===== src/rtl/fetch_stage_pkg.sv =====
// fetch_stage_pkg: opcodes, fetch FSM states and bubble default shared by the fetch stage
package fetch_stage_pkg;
  localparam logic [4:0] OP_HALT = 5'b00000;
  localparam logic [4:0] OP_NOP = 5'b00001;
  localparam logic [15:0] NOP_INSTR_DEF = {OP_NOP, 11'd0};
  typedef enum logic [1:0] {S_FETCH, S_WAIT, S_HOLD, S_HALTED} fetch_state_t;
endpackage


===== src/rtl/fetch_stage_pc_reg.sv =====
// pc_reg: 16-bit program counter with load and +2 increment
module pc_reg
  import fetch_stage_pkg::*;
#(
  parameter logic [15:0] RESET_PC = 16'h0000
) (
  input  logic        clk,
  input  logic        rst,
  input  logic        ld,
  input  logic [15:0] ld_val,
  input  logic        inc,
  output logic [15:0] pc,
  output logic [15:0] pc_plus2
);
  assign pc_plus2 = pc + 16'd2;
  always_ff @(posedge clk or negedge rst)
    if (!rst) pc <= RESET_PC;
    else if (ld) pc <= ld_val;
    else if (inc) pc <= pc_plus2;
endmodule


===== src/rtl/fetch_stage.sv =====
// fetch_stage: owns the PC, runs the imem req/done handshake and feeds IF/ID
module fetch_stage
  import fetch_stage_pkg::*;
#(
  parameter logic [15:0] RESET_PC = 16'h0000,
  parameter logic [15:0] NOP_INSTR = NOP_INSTR_DEF
) (
  input  logic        clk,
  input  logic        rst,
  input  logic        stall,
  input  logic        redirect_en,
  input  logic [15:0] redirect_addr,
  output logic        imem_req,
  output logic [15:0] imem_addr,
  input  logic [15:0] imem_data,
  input  logic        imem_done,
  output logic [15:0] instruction_out,
  output logic [15:0] fetch_addr_out,
  output logic [15:0] PC_addr_out,
  output logic        wait_out,
  output logic        halt_out,
  output logic        err
);
  fetch_state_t state, nxt;
  logic discard, rdr, got, present, park, halt_w;
  logic [15:0] held, word, pc, pc_plus2;
  assign imem_addr = pc;
  assign rdr = redirect_en && state != S_HALTED;
  assign got = state == S_WAIT && imem_done && !discard;
  assign word = state == S_HOLD ? held : imem_data;
  assign present = !rdr && !stall && (got || state == S_HOLD);
  assign park = !rdr && stall && got;
  assign halt_w = present && word[15:11] == OP_HALT;
  // a redirect in WAIT keeps waiting so the in-flight word can be swallowed
  always_comb
    nxt = rdr ? ((state == S_WAIT && !imem_done) ? S_WAIT : S_FETCH) :
          state == S_FETCH ? S_WAIT :
          state == S_WAIT ? (!imem_done ? S_WAIT : park ? S_HOLD : halt_w ? S_HALTED : S_FETCH) :
          state == S_HOLD ? (stall ? S_HOLD : halt_w ? S_HALTED : S_FETCH) : S_HALTED;
  pc_reg #(.RESET_PC(RESET_PC)) u_pc (
    .clk(clk),
    .rst(rst),
    .ld(rdr),
    .ld_val({redirect_addr[15:1], 1'b0}),
    .inc(present),
    .pc(pc),
    .pc_plus2(pc_plus2)
  );
  always_ff @(posedge clk or negedge rst)
    if (!rst) begin
      state <= S_FETCH;
      discard <= 1'b0;
      held <= NOP_INSTR;
      imem_req <= 1'b0;
      instruction_out <= NOP_INSTR;
      fetch_addr_out <= RESET_PC;
      PC_addr_out <= RESET_PC + 16'd2;
      wait_out <= 1'b1;
      halt_out <= 1'b0;
      err <= 1'b0;
    end else begin
      state <= nxt;
      discard <= rdr ? (state == S_WAIT && !imem_done) : (state == S_WAIT && imem_done) ? 1'b0 : discard;
      if (park) held <= imem_data;
      imem_req <= nxt == S_FETCH || nxt == S_WAIT;
      err <= rdr && redirect_addr[0];
      halt_out <= halt_out || halt_w;
      if (present) begin
        instruction_out <= word;
        fetch_addr_out <= pc;
        PC_addr_out <= pc_plus2;
        wait_out <= 1'b0;
      end else if (rdr || !stall) begin
        instruction_out <= NOP_INSTR;
        wait_out <= 1'b1;
      end
    end
endmodule


===== config.mk =====
export PLATFORM = asap7
export DESIGN_NAME = fetch_stage
export DESIGN_NICKNAME = d
export VERILOG_FILES = /design/src/rtl/fetch_stage_pkg.sv /design/src/rtl/fetch_stage_pc_reg.sv /design/src/rtl/fetch_stage.sv
export SDC_FILE = /design/constraint.sdc
export NUM_CORES = 1
export LEC_CHECK = 0
export BUFFER_PORTS_ARGS = -buffer_cell BUFx3_ASAP7_75t_R
export CAP_MARGIN = 20
export CORE_ASPECT_RATIO = 1.4
export CORE_MARGIN = 2.5
export CORE_UTILIZATION = 60
export CORNER = BC
export DETAILED_ROUTE_END_ITERATION = 12
export PLACE_DENSITY = 0.95
export SLEW_MARGIN = 25
export SYNTH_ARGS = -nofsm -noshare
export SYNTH_HDL_FRONTEND = slang
export SYNTH_HIERARCHICAL = 1
export SYNTH_MINIMUM_KEEP_SIZE = 0
export SYNTH_SLANG_ARGS = --single-unit

===== constraint.sdc =====
# times in ps, capacitances in fF
create_clock -name clk -period 470 [get_ports clk]
set_input_delay 23.5 -clock clk [delete_from_list [all_inputs] [get_ports clk]]
set_output_delay 23.5 -clock clk [all_outputs]
set_load 0.5 [all_outputs]

* After elaboration in Yosys (flattened, before gate mapping) *
Cells that the tools add are included.

word-level totals
  flip-flop bits (word level) = 87
  input bits = 37
  output and inout port bits = 68
  logic and storage cells = 58

operators by class
  $add $sub $neg = 1
  equal/unequal tests = 4
  muxes and demuxes = 18
  reductions and logical operators = 24

operators with widths
  operator                 count
  $mux W16                 5
  $add A16 B2 Y16 const B  1
  $mux W2                  8
  $logic_and A1 B1 Y1      10
  $reduce_bool A2 Y1       3
  $logic_not A5 Y1         1
  $mux W1                  5
  $eq A2 B1 Y1 const B     2
  $logic_not A1 Y1         4
  $logic_not A2 Y1         2
  $logic_or A1 B1 Y1       4
  $eq A2 B2 Y1 const B     1
  $ne A2 B2 Y1 const B     1

* Logic depth before layout (Yosys ltp) *
Gate-level depths: netlist of the first run.

  depth in word-level cells = 14
  depth in mapped cells = 12
  depth with buffers taken out = 8

* Cells and area by module *
The synthesis of the first run kept the hierarchy.

by module, submodules not included
  module       times used  cells an instance  area an instance (µm²)  seq. area each (µm²)
  fetch_stage  1           329                48.653                  26.915
  pc_reg       1           132                17.948                  6.065

* Worst setup path after synthesis of the first run *
No wires, ideal clock.

  path kind = register to register
  start = reg state[1]
  end = reg u_pc.pc[9]
  setup time = 14.8 ps
  arrival = 243.0 ps
  required time = 455.2 ps
  slack = 212.3 ps
  stages on the path, launching flop included = 13
  clock period less this slack = 257.7 ps
  cells stage by stage = DFFASRHQNx1 > BUFx6f > NAND2x2 > OR3x1 > AO21x1 > BUFx6f > INVx4 > BUFx3 > INVx1 > BUFx3 > OR5x1 > XNOR2x2 > AO21x1

on the way
  longest elaborated chain between the ends = 6
  elaborated cells between the ends (all ways) = 12

ends and longest elaborated chain
  element                                                    line                                  source
  start, declared                                            fetch_stage.sv:24                     fetch_state_t state, nxt;
  start signal, assigned                                     fetch_stage.sv:62                     state <= nxt;
  $ne A2 B2 Y1 or $eq A2 B1 Y1 (tied branches)               fetch_stage.sv:28, fetch_stage.sv:29
  $logic_and A1 B1 Y1 (on tied branches)                     fetch_stage.sv:28, fetch_stage.sv:29
  $logic_not A1 Y1 or $logic_and A1 B1 Y1 (tied branches)    fetch_stage.sv:31, fetch_stage.sv:29
  $logic_and A1 B1 Y1 or $logic_or A1 B1 Y1 (tied branches)  fetch_stage.sv:31                     assign present = !rdr && !stall && (got || state == S_HOLD);
  $logic_and A1 B1 Y1 (*)                                    fetch_stage.sv:31
  net present                                                fetch_stage.sv:25                     logic discard, rdr, got, present, park, halt_w;
  $reduce_bool A2 Y1 (no source line) (*)                    --
  end signal, assigned                                       fetch_stage_pc_reg.sv:18              else if (ld) pc <= ld_val;
  end signal, assigned                                       fetch_stage_pc_reg.sv:19              else if (inc) pc <= pc_plus2;
  end, declared                                              fetch_stage_pc_reg.sv:12              output logic [15:0] pc,

Mark *: on every way through the listed nets, which the timed path passes. The rest lies on a longest branch.
A chain may end at the register's enable or synchronous reset.

* Final worst setup path of the first run *
  start = reg state[1]
  end = reg u_pc.pc[14]

on the way
  longest elaborated chain between the ends = 6
  elaborated cells between the ends (all ways) = 12

ends and longest elaborated chain
  element                              line               source
  $ne A2 B2 Y1 (*)                     fetch_stage.sv:28  assign rdr = redirect_en && state != S_HALTED;
  $logic_and A1 B1 Y1 (*)              fetch_stage.sv:28
  net rdr                              fetch_stage.sv:25
  $logic_not A1 Y1                     fetch_stage.sv:31
  $logic_and A1 B1 Y1 (2 in series)    fetch_stage.sv:31
  $reduce_bool A2 Y1 (no source line)  --

Marked as above.

==> impl_metrics.xml, run 1 <==
<?xml version="1.0" encoding="UTF-8"?>
<metrics>
  <group name="outcome">
    <metric name="status" unit="">finished, final reports clean</metric>
  </group>
  <group name="placement">
    <metric name="gp_weighted_congestion" unit="">0.555</metric>
    <metric name="post_place_instance_area" unit="µm²">80.3</metric>
    <metric name="placedCellCount" unit="">716</metric>
    <metric name="io_buffer_count" unit="">104</metric>
    <metric name="preCtsSetupSlack" unit="ps">142</metric>
    <metric name="detailedPlacementHpwl" unit="mm">1.13</metric>
  </group>
  <group name="critical_path">
    <metric name="worst_path_most_repeated_cell" unit="">INVx1</metric>
    <metric name="setup.worst_path.start_class" unit="">flip-flop</metric>
    <metric name="path_max_fanout" unit="">20</metric>
    <metric name="timing.critical_path.to_type" unit="">flip-flop</metric>
    <metric name="worst-r2r-cell-count" unit="">6</metric>
    <metric name="critical-path-slowest-cell" unit="">INVx1</metric>
    <metric name="worst_ep_required_time" unit="ps">513</metric>
    <metric name="r2r_setup_slack" unit="ps">131</metric>
    <metric name="critical_path_arrival" unit="ps">382</metric>
    <metric name="rr_endpoint" unit="">u_pc/pc[14]</metric>
    <metric name="crit-reg2reg-launch" unit="">state[1]</metric>
    <metric name="crit_path_cell_trace" unit="">OAI21x1 &gt; INVx1 &gt; INVx1 &gt; NAND2x1 &gt; OA22x2 &gt; OA211x2</metric>
    <metric name="crit_path_max_incr_delay" unit="ps">72</metric>
    <metric name="timing.setup.critical_path_class" unit="">flip-flop to flip-flop</metric>
  </group>
  <group name="finish">
    <metric name="post-route-cell-area" unit="µm²">86.2</metric>
    <metric name="core_util_final" unit="">0.801</metric>
    <metric name="num-nets-final" unit="">727</metric>
    <metric name="post_route_cells_drive_above_1_share" unit="">0.418</metric>
    <metric name="layoutNonFillerInstCount" unit="">784</metric>
    <metric name="antenna_cells_inserted" unit="">0</metric>
    <metric name="area_growth_syn_to_fin" unit="%">29.4</metric>
  </group>
  <group name="timing">
    <metric name="rsz_0062_raised_after_global_routing" unit="">no</metric>
    <metric name="timing.final.max_slew_violations" unit="">0</metric>
    <metric name="period_needed" unit="ps">339</metric>
    <metric name="max_freq" unit="MHz">2950</metric>
    <metric name="setup-violations-final" unit="">0</metric>
    <metric name="timing_hold_violations_final" unit="">0</metric>
    <metric name="fin_ws" unit="ps">131</metric>
    <metric name="final.setup_skew" unit="ps">3.21</metric>
    <metric name="finalCritPeriodShare" unit="">0.722</metric>
    <metric name="fin_setup_tns" unit="ps">0</metric>
    <metric name="timing.max_slew.rel_slack" unit="">0.333</metric>
    <metric name="worst_slew_pin_slew" unit="ps">214</metric>
    <metric name="finalHoldWorstSlack" unit="ps">2.86</metric>
  </group>
  <group name="route">
    <metric name="first_iter_violations" unit="">191</metric>
    <metric name="drt-total-wl" unit="mm">1.56</metric>
    <metric name="routed_length_per_placed_instance" unit="µm">1.99</metric>
    <metric name="route.detailed.drc" unit="">0</metric>
    <metric name="route.detailed.vias_per_inst" unit="">6.42</metric>
    <metric name="drt_pass1_iterations" unit="">4</metric>
    <metric name="route.vias.total" unit="">5036</metric>
    <metric name="final_antenna_net_count" unit="">0</metric>
  </group>
  <group name="hold_path">
    <metric name="worst_hold_startpoint" unit="">imem_data[10]</metric>
    <metric name="hp-class" unit="">input pin to flip-flop</metric>
    <metric name="worstHoldPathCells" unit="">3</metric>
    <metric name="timing.hold.worst_endpoint" unit="">held[10]</metric>
  </group>
  <group name="clock_network">
    <metric name="clk_path_buf_depth" unit="">2</metric>
    <metric name="cts.htree.levels" unit="">3</metric>
    <metric name="worst_setup_hold_path_clk_slew" unit="ps">20</metric>
    <metric name="worstSkewPairLatency" unit="ps">48</metric>
    <metric name="cts_buf_count" unit="">9</metric>
    <metric name="clk_root_buffer_cell" unit="">BUFx4</metric>
    <metric name="cts_tree" unit="">built</metric>
    <metric name="clock_sink_count" unit="">87</metric>
  </group>
  <group name="global_route">
    <metric name="grt_ovf" unit="">0</metric>
    <metric name="largest_net_degree_at_the_start_of_global_routing" unit="">56</metric>
    <metric name="grt_use_total" unit="">0.0775</metric>
    <metric name="via_count_of_the_first_global_routing_pass" unit="">4687</metric>
    <metric name="global_route_wire_length_before_repair" unit="mm">2.46</metric>
  </group>
  <group name="die">
    <metric name="pin_count" unit="">105</metric>
    <metric name="core" unit="µm²">108</metric>
    <metric name="std_cell_rows" unit="">45</metric>
    <metric name="total_die_area" unit="µm²">243</metric>
    <metric name="die_x" unit="µm">13.9</metric>
    <metric name="floorplan.die.height" unit="µm">17.5</metric>
    <metric name="start_util" unit="">0.619</metric>
  </group>
  <group name="synthesis">
    <metric name="synth_seq_area_share" unit="">0.495</metric>
    <metric name="ys_types" unit="">36</metric>
    <metric name="ys_ff_latch" unit="">87</metric>
    <metric name="syn_inst" unit="">461</metric>
    <metric name="synthesis.area_per_instance" unit="µm²">0.144</metric>
    <metric name="ys_warn_count" unit="">33</metric>
    <metric name="mappedNetlistArea" unit="µm²">66.6</metric>
  </group>
  <group name="pwr">
    <metric name="leakage" unit="nW">49.6</metric>
    <metric name="irDropWorstVdd" unit="mV">2.22</metric>
    <metric name="power.total" unit="mW">0.443</metric>
    <metric name="p_per_area" unit="mW/mm²">5140</metric>
  </group>
  <group name="flow_run">
    <metric name="timing.max_cap.violations" unit="">0</metric>
  </group>
</metrics>
-- where the power goes --
group | switching, mW | internal [mW] | total [mW]
registers | 0.00326 | 0.182 | 0.185
logic | 0.0283 | 0.0288 | 0.0572
clock network | 0.0923 | 0.109 | 0.201
-- cell usage after synthesis, drive strengths merged --
cell type  number  area [µm²]
AND2           46        4.02
AND3            2       0.175
AND4            2       0.204
AO21           48        4.20
AO22            1       0.131
AO221           1       0.146
AO31            2       0.467
AO32           15        1.75
AOI221          2       0.408
BUF            28        2.55
DFFASRHQN      87        33.0
INV            77        3.43
NAND2          42        3.79
NOR2            4       0.350
OA21           23        2.35
OA211           2       0.233
OA22            2       0.292
OA33            1       0.146
OAI21          22        2.57
OR2            12        1.05
OR3             9       0.860
OR4             5       0.539
OR5             5       0.583
TIEHI           2      0.0875
TIELO           1      0.0437
XNOR2          19        3.09
XOR2            1       0.160
-- per-layer routing --
metal | vias to the layer above | track usage | wire, µm
M1 | 1846 | - | -
M2 | 2746 | 0.151 | 471
M3 | 381 | 0.164 | 808
M4 | 63 | 0.0386 | 209
M5 | 0 | 0.0241 | 72
M6 | 0 | 0 | 0
M7 | - | 0 | 0
-- how the worst max path moves through the flow --
stage	end	startpoint	cells after the start	slack (ps)
floorplan	u_pc/pc[9]	state[1]	12	212
global placement	u_pc/pc[14]	state[1]	6	147
detailed placement	u_pc/pc[14]	state[1]	6	142
CTS	u_pc/pc[14]	state[1]	6	138
global route	u_pc/pc[14]	state[1]	6	121
finish	u_pc/pc[14]	state[1]	6	131
-- cells by family (layout without fill, tap and decap cells) --
group | count (synthesis) | in the layout | synth area share
simple gates | 127 | 127 | 0.174
compound gates | 119 | 119 | 0.190
buf+inv | 105 | 253 | 0.0898
flops | 87 | 87 | 0.495
xor+xnor | 20 | 20 | 0.0488
other cells | 3 | 88 | 0.00197
-- layout by cell type, fill, tap and decap left out, types with 22 or more instances in the layout --
| cell | instances |
|---|---|
| AND2x2 | 46 |
| AO21x1 | 48 |
| BUFx2 | 53 |
| BUFx3 | 106 |
| DFFASRHQNx1 | 87 |
| INVx1 | 75 |
| NAND2x1 | 40 |
| OA21x2 | 23 |
| OAI21x1 | 22 |
| TIEHIx1 | 87 |
-- timing repair --
action,4_1_cts,5_1_grt
hold buffers,47,6
hold endpoints to repair,60,6
resized for setup,0,0
setup buffers,0,0
-- worst max-delay path, delay by kind of cell (launching register included) --
kind / cells / cell delay (ps)
flip-flops: 1 / 72
buffers and inverters: 2 / 133
AND/OR/NAND/NOR: 1 / 15
AO/OA/AOI/OAI: 3 / 108
-- final cells by class --
class	count	area, µm²
Tie cell	88	3.85
Clock buffer	14	1.97
Fill cell	416	21.4
Sequential cell	87	33.0
Clock inverter	1	0.0729
Multi-Input combinational cell	266	27.5
Inverter	77	3.43
Timing Repair Buffer	161	13.8
Tap cell	90	2.62
Note: power is estimated with default switching activity, not from simulation.
==> run 2: changes to the inputs <==
--- a/config.mk
+++ b/config.mk
@@ -5,14 +5,15 @@
 export SDC_FILE = /design/constraint.sdc
 export NUM_CORES = 1
 export LEC_CHECK = 0
+export ABC_AREA = 1
 export BUFFER_PORTS_ARGS = -buffer_cell BUFx3_ASAP7_75t_R
 export CAP_MARGIN = 20
 export CORE_ASPECT_RATIO = 1.4
 export CORE_MARGIN = 2.5
-export CORE_UTILIZATION = 60
+export CORE_UTILIZATION = 51
 export CORNER = BC
 export DETAILED_ROUTE_END_ITERATION = 12
-export PLACE_DENSITY = 0.95
+export PLACE_DENSITY = 0.9
 export SLEW_MARGIN = 25
 export SYNTH_ARGS = -nofsm -noshare
 export SYNTH_HDL_FRONTEND = slang
==> constraint.sdc (replaced) <==
# times in ps, capacitances in fF
create_clock -name clk -period 300 [get_ports clk]
set_input_delay 15 -clock clk [delete_from_list [all_inputs] [get_ports clk]]
set_output_delay 15 -clock clk [all_outputs]
set_load 0.5 [all_outputs]
==> run 2 against run 1 <==
Combinational power grew to 17 times the previous value. Register-to-register slack worse by 86 ps. Routed wire length is 7.3% higher. Core utilization is 9.3 points lower. Sequential share of layout area is 1.4 points lower. Fmax is 33% higher. Sequential cell count stayed put. Critical path type unchanged. Largest cell class unchanged.
==> impl_metrics.xml, run 2 <==
<?xml version="1.0" encoding="UTF-8"?>
<metrics>
  <group name="clock_network">
    <metric name="cts_buf_count" unit="">9</metric>
    <metric name="worstSkewPairLatency" unit="ps">49</metric>
    <metric name="cts_tree" unit="">built</metric>
    <metric name="clock_sink_count" unit="">87</metric>
    <metric name="clk_root_buffer_cell" unit="">BUFx4</metric>
    <metric name="cts.htree.levels" unit="">3</metric>
    <metric name="clk_path_buf_depth" unit="">2</metric>
    <metric name="worst_setup_hold_path_clk_slew" unit="ps">23</metric>
    <metric name="cts-resized-gates" unit="">0</metric>
    <metric name="postCtsSetupBuffers" unit="">0</metric>
  </group>
  <group name="pwr">
    <metric name="irDropWorstVdd" unit="mV">6.85</metric>
    <metric name="power.total" unit="mW">2.01</metric>
    <metric name="leakage" unit="nW">41.5</metric>
    <metric name="p_per_area" unit="mW/mm²">22500</metric>
  </group>
  <group name="route">
    <metric name="drt-total-wl" unit="mm">1.68</metric>
    <metric name="route.detailed.vias_per_inst" unit="">6.08</metric>
    <metric name="drt_pass1_iterations" unit="">4</metric>
    <metric name="route.vias.total" unit="">5137</metric>
    <metric name="route.detailed.drc" unit="">0</metric>
    <metric name="final_antenna_net_count" unit="">0</metric>
    <metric name="routed_length_per_placed_instance" unit="µm">1.98</metric>
    <metric name="first_iter_violations" unit="">140</metric>
  </group>
  <group name="synthesis">
    <metric name="ys_types" unit="">31</metric>
    <metric name="syn_inst" unit="">469</metric>
    <metric name="synth_seq_area_share" unit="">0.498</metric>
    <metric name="synth_compound_area_frac" unit="">0.194</metric>
    <metric name="ys_ff_latch" unit="">87</metric>
    <metric name="synth.most_common_cell" unit="">INVx1</metric>
    <metric name="post_synth_and_or_nand_nor_area_fraction" unit="">0.193</metric>
    <metric name="post_synth_fa_ha_maj_area_fraction" unit="">0</metric>
    <metric name="mappedNetlistArea" unit="µm²">66.2</metric>
    <metric name="ys_warn_count" unit="">33</metric>
    <metric name="ys_dominant_reg_cell" unit="">DFFASRHQNx1</metric>
    <metric name="largest_family_of_logic_cells_by_synthesized_area" unit="">compound AO/OA/AOI/OAI gates</metric>
    <metric name="post-synth-top-area-cell" unit="">DFFASRHQNx1</metric>
    <metric name="post-synth-top-area-fraction" unit="">0.498</metric>
    <metric name="synth.area.top_cells" unit="">DFFASRHQNx1, AO21x1, NOR2x1</metric>
    <metric name="synth_commonest_cells" unit="">INVx1, DFFASRHQNx1, AO21x1</metric>
    <metric name="yosys.area_share.xor_xnor" unit="">0.0245</metric>
    <metric name="synthesis.area_per_instance" unit="µm²">0.141</metric>
    <metric name="asyncSetResetFlopFracSynth" unit="">1.00</metric>
  </group>
  <group name="global_route">
    <metric name="via_count_of_the_first_global_routing_pass" unit="">5038</metric>
    <metric name="global_route_wire_length_before_repair" unit="mm">2.62</metric>
    <metric name="grt_use_total" unit="">0.0752</metric>
    <metric name="grt_ovf" unit="">0</metric>
    <metric name="largest_net_degree_at_the_start_of_global_routing" unit="">58</metric>
  </group>
  <group name="finish">
    <metric name="layoutNonFillerInstCount" unit="">845</metric>
    <metric name="area_growth_syn_to_fin" unit="%">35.4</metric>
    <metric name="post-route-cell-area" unit="µm²">89.6</metric>
    <metric name="mostFrequentLayoutCell" unit="">BUFx3</metric>
    <metric name="num-nets-final" unit="">779</metric>
    <metric name="post_route_cells_drive_above_1_share" unit="">0.341</metric>
    <metric name="antenna_cells_inserted" unit="">0</metric>
    <metric name="most-common-layout-cells" unit="">BUFx3, INVx1, DFFASRHQNx1, TIEHIx1, BUFx2</metric>
    <metric name="core_util_final" unit="">0.708</metric>
  </group>
  <group name="timing">
    <metric name="timing.max_slew.rel_slack" unit="">0.546</metric>
    <metric name="worst_slew_pin_slew" unit="ps">145</metric>
    <metric name="final.setup_skew" unit="ps">3.70</metric>
    <metric name="max_freq" unit="MHz">3920</metric>
    <metric name="finalHoldWorstSlack" unit="ps">1.35</metric>
    <metric name="timing_hold_violations_final" unit="">0</metric>
    <metric name="fin_setup_tns" unit="ps">0</metric>
    <metric name="rsz_0062_raised_after_global_routing" unit="">no</metric>
    <metric name="setup-violations-final" unit="">0</metric>
    <metric name="fin_ws" unit="ps">44.9</metric>
    <metric name="period_needed" unit="ps">255</metric>
    <metric name="finalCritPeriodShare" unit="">0.850</metric>
    <metric name="timing.final.max_slew_violations" unit="">0</metric>
  </group>
  <group name="die">
    <metric name="pin_count" unit="">105</metric>
    <metric name="floorplan.die.height" unit="µm">18.5</metric>
    <metric name="start_util" unit="">0.523</metric>
    <metric name="die_x" unit="µm">14.6</metric>
    <metric name="total_die_area" unit="µm²">270</metric>
    <metric name="core" unit="µm²">126</metric>
    <metric name="std_cell_rows" unit="">49</metric>
  </group>
  <group name="placement">
    <metric name="post_place_instance_area" unit="µm²">81.0</metric>
    <metric name="gp_weighted_congestion" unit="">0.565</metric>
    <metric name="detailedPlacementHpwl" unit="mm">1.21</metric>
    <metric name="preCtsSetupSlack" unit="ps">54.6</metric>
    <metric name="io_buffer_count" unit="">104</metric>
    <metric name="placedCellCount" unit="">743</metric>
  </group>
  <group name="outcome">
    <metric name="status" unit="">finished, final reports clean</metric>
  </group>
  <group name="critical_path">
    <metric name="path_max_fanout" unit="">15</metric>
    <metric name="timing.setup.critical_path_class" unit="">flip-flop to flip-flop</metric>
    <metric name="worst_ep_required_time" unit="ps">344</metric>
    <metric name="setup.worst_path.start_class" unit="">flip-flop</metric>
    <metric name="critical_path_arrival" unit="ps">300</metric>
    <metric name="timing.critical_path.to_type" unit="">flip-flop</metric>
  </group>
  <group name="flow_run">
    <metric name="timing.max_cap.violations" unit="">0</metric>
  </group>
  <group name="hold_path">
    <metric name="hp-class" unit="">input pin to flip-flop</metric>
  </group>
</metrics>
## run 2: changes by cell type in the layout (fill, tap and decap cells not counted), sizes merged, moves of 12 or more
cell   previous run  this run
INV              78        97
OR2              12         0
AND2             46         8
BUF             175       207
NOR2              4        54
OAI22             0        15
AO21             48        69
XNOR2            19         0
AND3              2        33
AO32             15         1
OA21             23         1
## run 2: path summary, 6_finish.rpt
path	cells after the start	start	to	slack [ps]
setup / recovery	7	state[0]	u_pc/pc[1]	45
hold reg to reg	1	halt_out	halt_out	38
min in group asynchronous	3	rst	u_pc/pc[0]	5
setup reg to reg	7	state[0]	u_pc/pc[1]	45
hold / removal	4	imem_data[0]	held[0]	1
max in group asynchronous	4	rst	PC_addr_out[11]	215
## run 2: routing by layer
layer	wire (µm)	vias to the layer above	GRT usage
M1	-	1943	-
M2	503	2770	0.143
M3	904	363	0.167
M4	206	61	0.0319
M5	61	0	0.0214
M6	0	0	0
M7	0	-	0
## run 2: final cells by class
class,count,area (µm²)
inverter,93,4.18
fill,565,36.9
timing repair buffer,198,16.1
clock inverter,7,1.39
tap,98,2.86
sequential,87,33.0
multi-input combinational,265,27.3
tie,88,3.85
clock buffer,9,0.919
## run 2: report_power, final
group	switching (mW)	internal, mW
logic	0.494	0.490
registers	0.128	0.628
clock network	0.178	0.0929
total	0.801	1.21
## run 2: logic make-up (layout without fill, tap and decap cells)
logic type,count (synthesis),count (layout)
buffers and inverters,114,307
other,3,88
AND/OR/NAND/NOR,135,135
AO/OA/AOI/OAI,120,120
flip-flops,87,87
XOR/XNOR,10,10
## run 2: worst max-delay path, stage by stage, from the launching register on
cell and delay (ps):
DFFASRHQNx1 62, INVx2 22, NAND2x2 18, NAND2x2 11, INVx1 25, NOR2x1 49
AND2x2 32, AO221x2 25
## run 2: what timing repair did
action,in CTS,in global routing
hold buffers,86,0
hold endpoints to repair,105,0
endpoints found under the setup margin,0,0
==> run 3: changes to the inputs <==
--- a/config.mk
+++ b/config.mk
@@ -13,7 +13,7 @@
 export CORE_UTILIZATION = 51
 export CORNER = BC
 export DETAILED_ROUTE_END_ITERATION = 12
-export PLACE_DENSITY = 0.9
+export PLACE_DENSITY = 0.83
 export SLEW_MARGIN = 25
 export SYNTH_ARGS = -nofsm -noshare
 export SYNTH_HDL_FRONTEND = slang
==> run 3 against run 2 <==
Sequential cell count is the same. Die area is the same. Worst hold slack gained 0.61 ps. Via count shrank 0.58%. Count of clock-buffer cells in the layout grew 1. Largest cell class unchanged. Critical path type unchanged. Non-clock buffer count grew 1. Critical path depth grew 1.
==> impl_metrics.xml, run 3 (synthesis results as in run 2) <==
<?xml version="1.0" encoding="UTF-8"?>
<metrics>
  <group name="clock_network">
    <metric name="cts-resized-gates" unit="">0</metric>
    <metric name="ctsHoldBuffers" unit="">73</metric>
    <metric name="worstSkewPairLatency" unit="ps">49</metric>
    <metric name="clk_root_buffer_cell" unit="">BUFx4</metric>
    <metric name="clk_path_buf_depth" unit="">2</metric>
    <metric name="cts_tree" unit="">built</metric>
    <metric name="cts_buf_count" unit="">9</metric>
    <metric name="clock_sink_count" unit="">87</metric>
    <metric name="postCtsSetupBuffers" unit="">0</metric>
    <metric name="worst_setup_hold_path_clk_slew" unit="ps">22</metric>
    <metric name="cts.htree.levels" unit="">3</metric>
  </group>
  <group name="flow_run">
    <metric name="timing.max_cap.violations" unit="">0</metric>
  </group>
  <group name="die">
    <metric name="core" unit="µm²">126</metric>
    <metric name="start_util" unit="">0.523</metric>
    <metric name="die_x" unit="µm">14.6</metric>
    <metric name="total_die_area" unit="µm²">270</metric>
    <metric name="floorplan.die.height" unit="µm">18.5</metric>
    <metric name="std_cell_rows" unit="">49</metric>
    <metric name="pin_count" unit="">105</metric>
  </group>
  <group name="timing">
    <metric name="timing.max_slew.rel_slack" unit="">0.525</metric>
    <metric name="timing_hold_violations_final" unit="">0</metric>
    <metric name="period_needed" unit="ps">280</metric>
    <metric name="setup-violations-final" unit="">0</metric>
    <metric name="timing.final.max_slew_violations" unit="">0</metric>
    <metric name="rsz_0062_raised_after_global_routing" unit="">no</metric>
    <metric name="final.setup_skew" unit="ps">3.81</metric>
    <metric name="finalCritPeriodShare" unit="">0.933</metric>
    <metric name="fin_setup_tns" unit="ps">0</metric>
    <metric name="worst_slew_pin_slew" unit="ps">152</metric>
    <metric name="max_freq" unit="MHz">3570</metric>
  </group>
  <group name="hold_path">
    <metric name="worst_hold_startpoint" unit="">imem_data[11]</metric>
    <metric name="hp-class" unit="">input pin to flip-flop</metric>
  </group>
  <group name="pwr">
    <metric name="share_seq_of_total_power" unit="">0.379</metric>
    <metric name="share_comb_of_total_power" unit="">0.479</metric>
    <metric name="switching_share" unit="">0.393</metric>
    <metric name="p_sw" unit="mW">0.780</metric>
    <metric name="leakage" unit="nW">41.5</metric>
    <metric name="power.total" unit="mW">1.98</metric>
    <metric name="p_per_area" unit="mW/mm²">22200</metric>
    <metric name="clkPwrFrac" unit="">0.141</metric>
    <metric name="cell_internal_pwr" unit="mW">1.21</metric>
    <metric name="irDropWorstVdd" unit="mV">7.30</metric>
  </group>
  <group name="route">
    <metric name="route.detailed.drc" unit="">0</metric>
    <metric name="final_antenna_net_count" unit="">0</metric>
    <metric name="route.detailed.vias_per_inst" unit="">6.04</metric>
    <metric name="drt_pass1_iterations" unit="">4</metric>
    <metric name="drt-total-wl" unit="mm">1.64</metric>
    <metric name="route.vias.total" unit="">5107</metric>
    <metric name="first_iter_violations" unit="">155</metric>
    <metric name="routed_length_per_placed_instance" unit="µm">1.94</metric>
  </group>
  <group name="critical_path">
    <metric name="setup.worst_path.start" unit="">state[1]</metric>
    <metric name="timing.critical_path.to_type" unit="">flip-flop</metric>
    <metric name="timing.setup.critical_path_class" unit="">flip-flop to flip-flop</metric>
    <metric name="crit-reg2reg-launch" unit="">state[1]</metric>
    <metric name="setup.worst_path.start_class" unit="">flip-flop</metric>
    <metric name="critical_path_arrival" unit="ps">315</metric>
    <metric name="worst_ep_required_time" unit="ps">335</metric>
    <metric name="path_max_fanout" unit="">21</metric>
  </group>
  <group name="finish">
    <metric name="antenna_cells_inserted" unit="">0</metric>
    <metric name="area_growth_syn_to_fin" unit="%">34.9</metric>
    <metric name="most-common-layout-cells" unit="">BUFx3, INVx1, DFFASRHQNx1, TIEHIx1, BUFx2</metric>
    <metric name="num-nets-final" unit="">780</metric>
    <metric name="mostFrequentLayoutCell" unit="">BUFx3</metric>
    <metric name="post_route_cells_drive_above_1_share" unit="">0.342</metric>
    <metric name="core_util_final" unit="">0.706</metric>
  </group>
  <group name="placement">
    <metric name="gp_weighted_congestion" unit="">0.564</metric>
    <metric name="io_buffer_count" unit="">104</metric>
    <metric name="detailedPlacementHpwl" unit="mm">1.20</metric>
  </group>
  <group name="global_route">
    <metric name="groute.layer.m4.usage" unit="">0.0358</metric>
    <metric name="grt_ovf" unit="">0</metric>
    <metric name="largest_net_degree_at_the_start_of_global_routing" unit="">44</metric>
    <metric name="grt_util_m2" unit="">0.140</metric>
    <metric name="global_route_wire_length_before_repair" unit="mm">2.52</metric>
    <metric name="grt_use_total" unit="">0.0725</metric>
    <metric name="grt_use_m3" unit="">0.156</metric>
    <metric name="via_count_of_the_first_global_routing_pass" unit="">4905</metric>
    <metric name="grt.busiest_layer" unit="">M3</metric>
  </group>
  <group name="outcome">
    <metric name="status" unit="">finished, final reports clean</metric>
  </group>
</metrics>
-- run 3: cell type report --
cell class,instances,area (µm²)
Tie cell,88,3.85
Multi-Input combinational cell,265,27.3
Inverter,93,4.18
Clock buffer,10,1.15
Timing Repair Buffer,199,16.1
Tap cell,98,2.86
Fill cell,630,37.2
Sequential cell,87,33.0
Clock inverter,6,0.802
-- run 3: layer usage --
| layer | part of all wire | wire (µm) |
|---|---|---|
| M2 | 0.32 | 521 |
| M4 | 0.11 | 187 |
| M6 | 0 | 0 |
| M3 | 0.53 | 868 |
| M5 | 0.038 | 63 |
| M7 | 0 | 0 |
-- run 3: critical path: stages (launching register included) --
cell and delay [ps]:
DFFASRHQNx1 66, INVx3 17, NAND2x2 22, OAI21x1 20, NAND2x2 32, INVx1 17
NOR2x1 46, AND2x2 23, AO221x2 16
-- run 3: worst paths after layout --
check	depth (start not counted)	slack [ps]	endpoint
max reg2reg	8	20	u_pc/pc[1]
min	4	2	held[11]
min in group asynchronous	5	16	held[11]
max	8	20	u_pc/pc[1]
min reg2reg	1	38	halt_out
max in group asynchronous	5	224	u_pc/pc[2]
-- run 3: through the flow --
step	worst slack, ps	hold WS, ps	cell area [µm²]	std cells
after detailed placement	29.0	26.7	80.9	743
after CTS	23.6	0.0146	88.2	832
after floorplan	28.5	-10.8	69.9	554
final	20.0	1.97	89.2	846
after global placement	35.7	27.2	80.9	743
after global routing	14.0	-0.164	89.2	846
-- run 3: power by group through the flow --
stage | clock [mW] | sequential [mW] | combinational (mW)
after floorplan | 0 | 0.750 | 0.644
after global placement | 0 | 0.761 | 0.904
after detailed placement | 0 | 0.764 | 0.914
after CTS | 0.281 | 0.752 | 0.953
after global routing | 0.295 | 0.761 | 0.999
final | 0.281 | 0.753 | 0.951
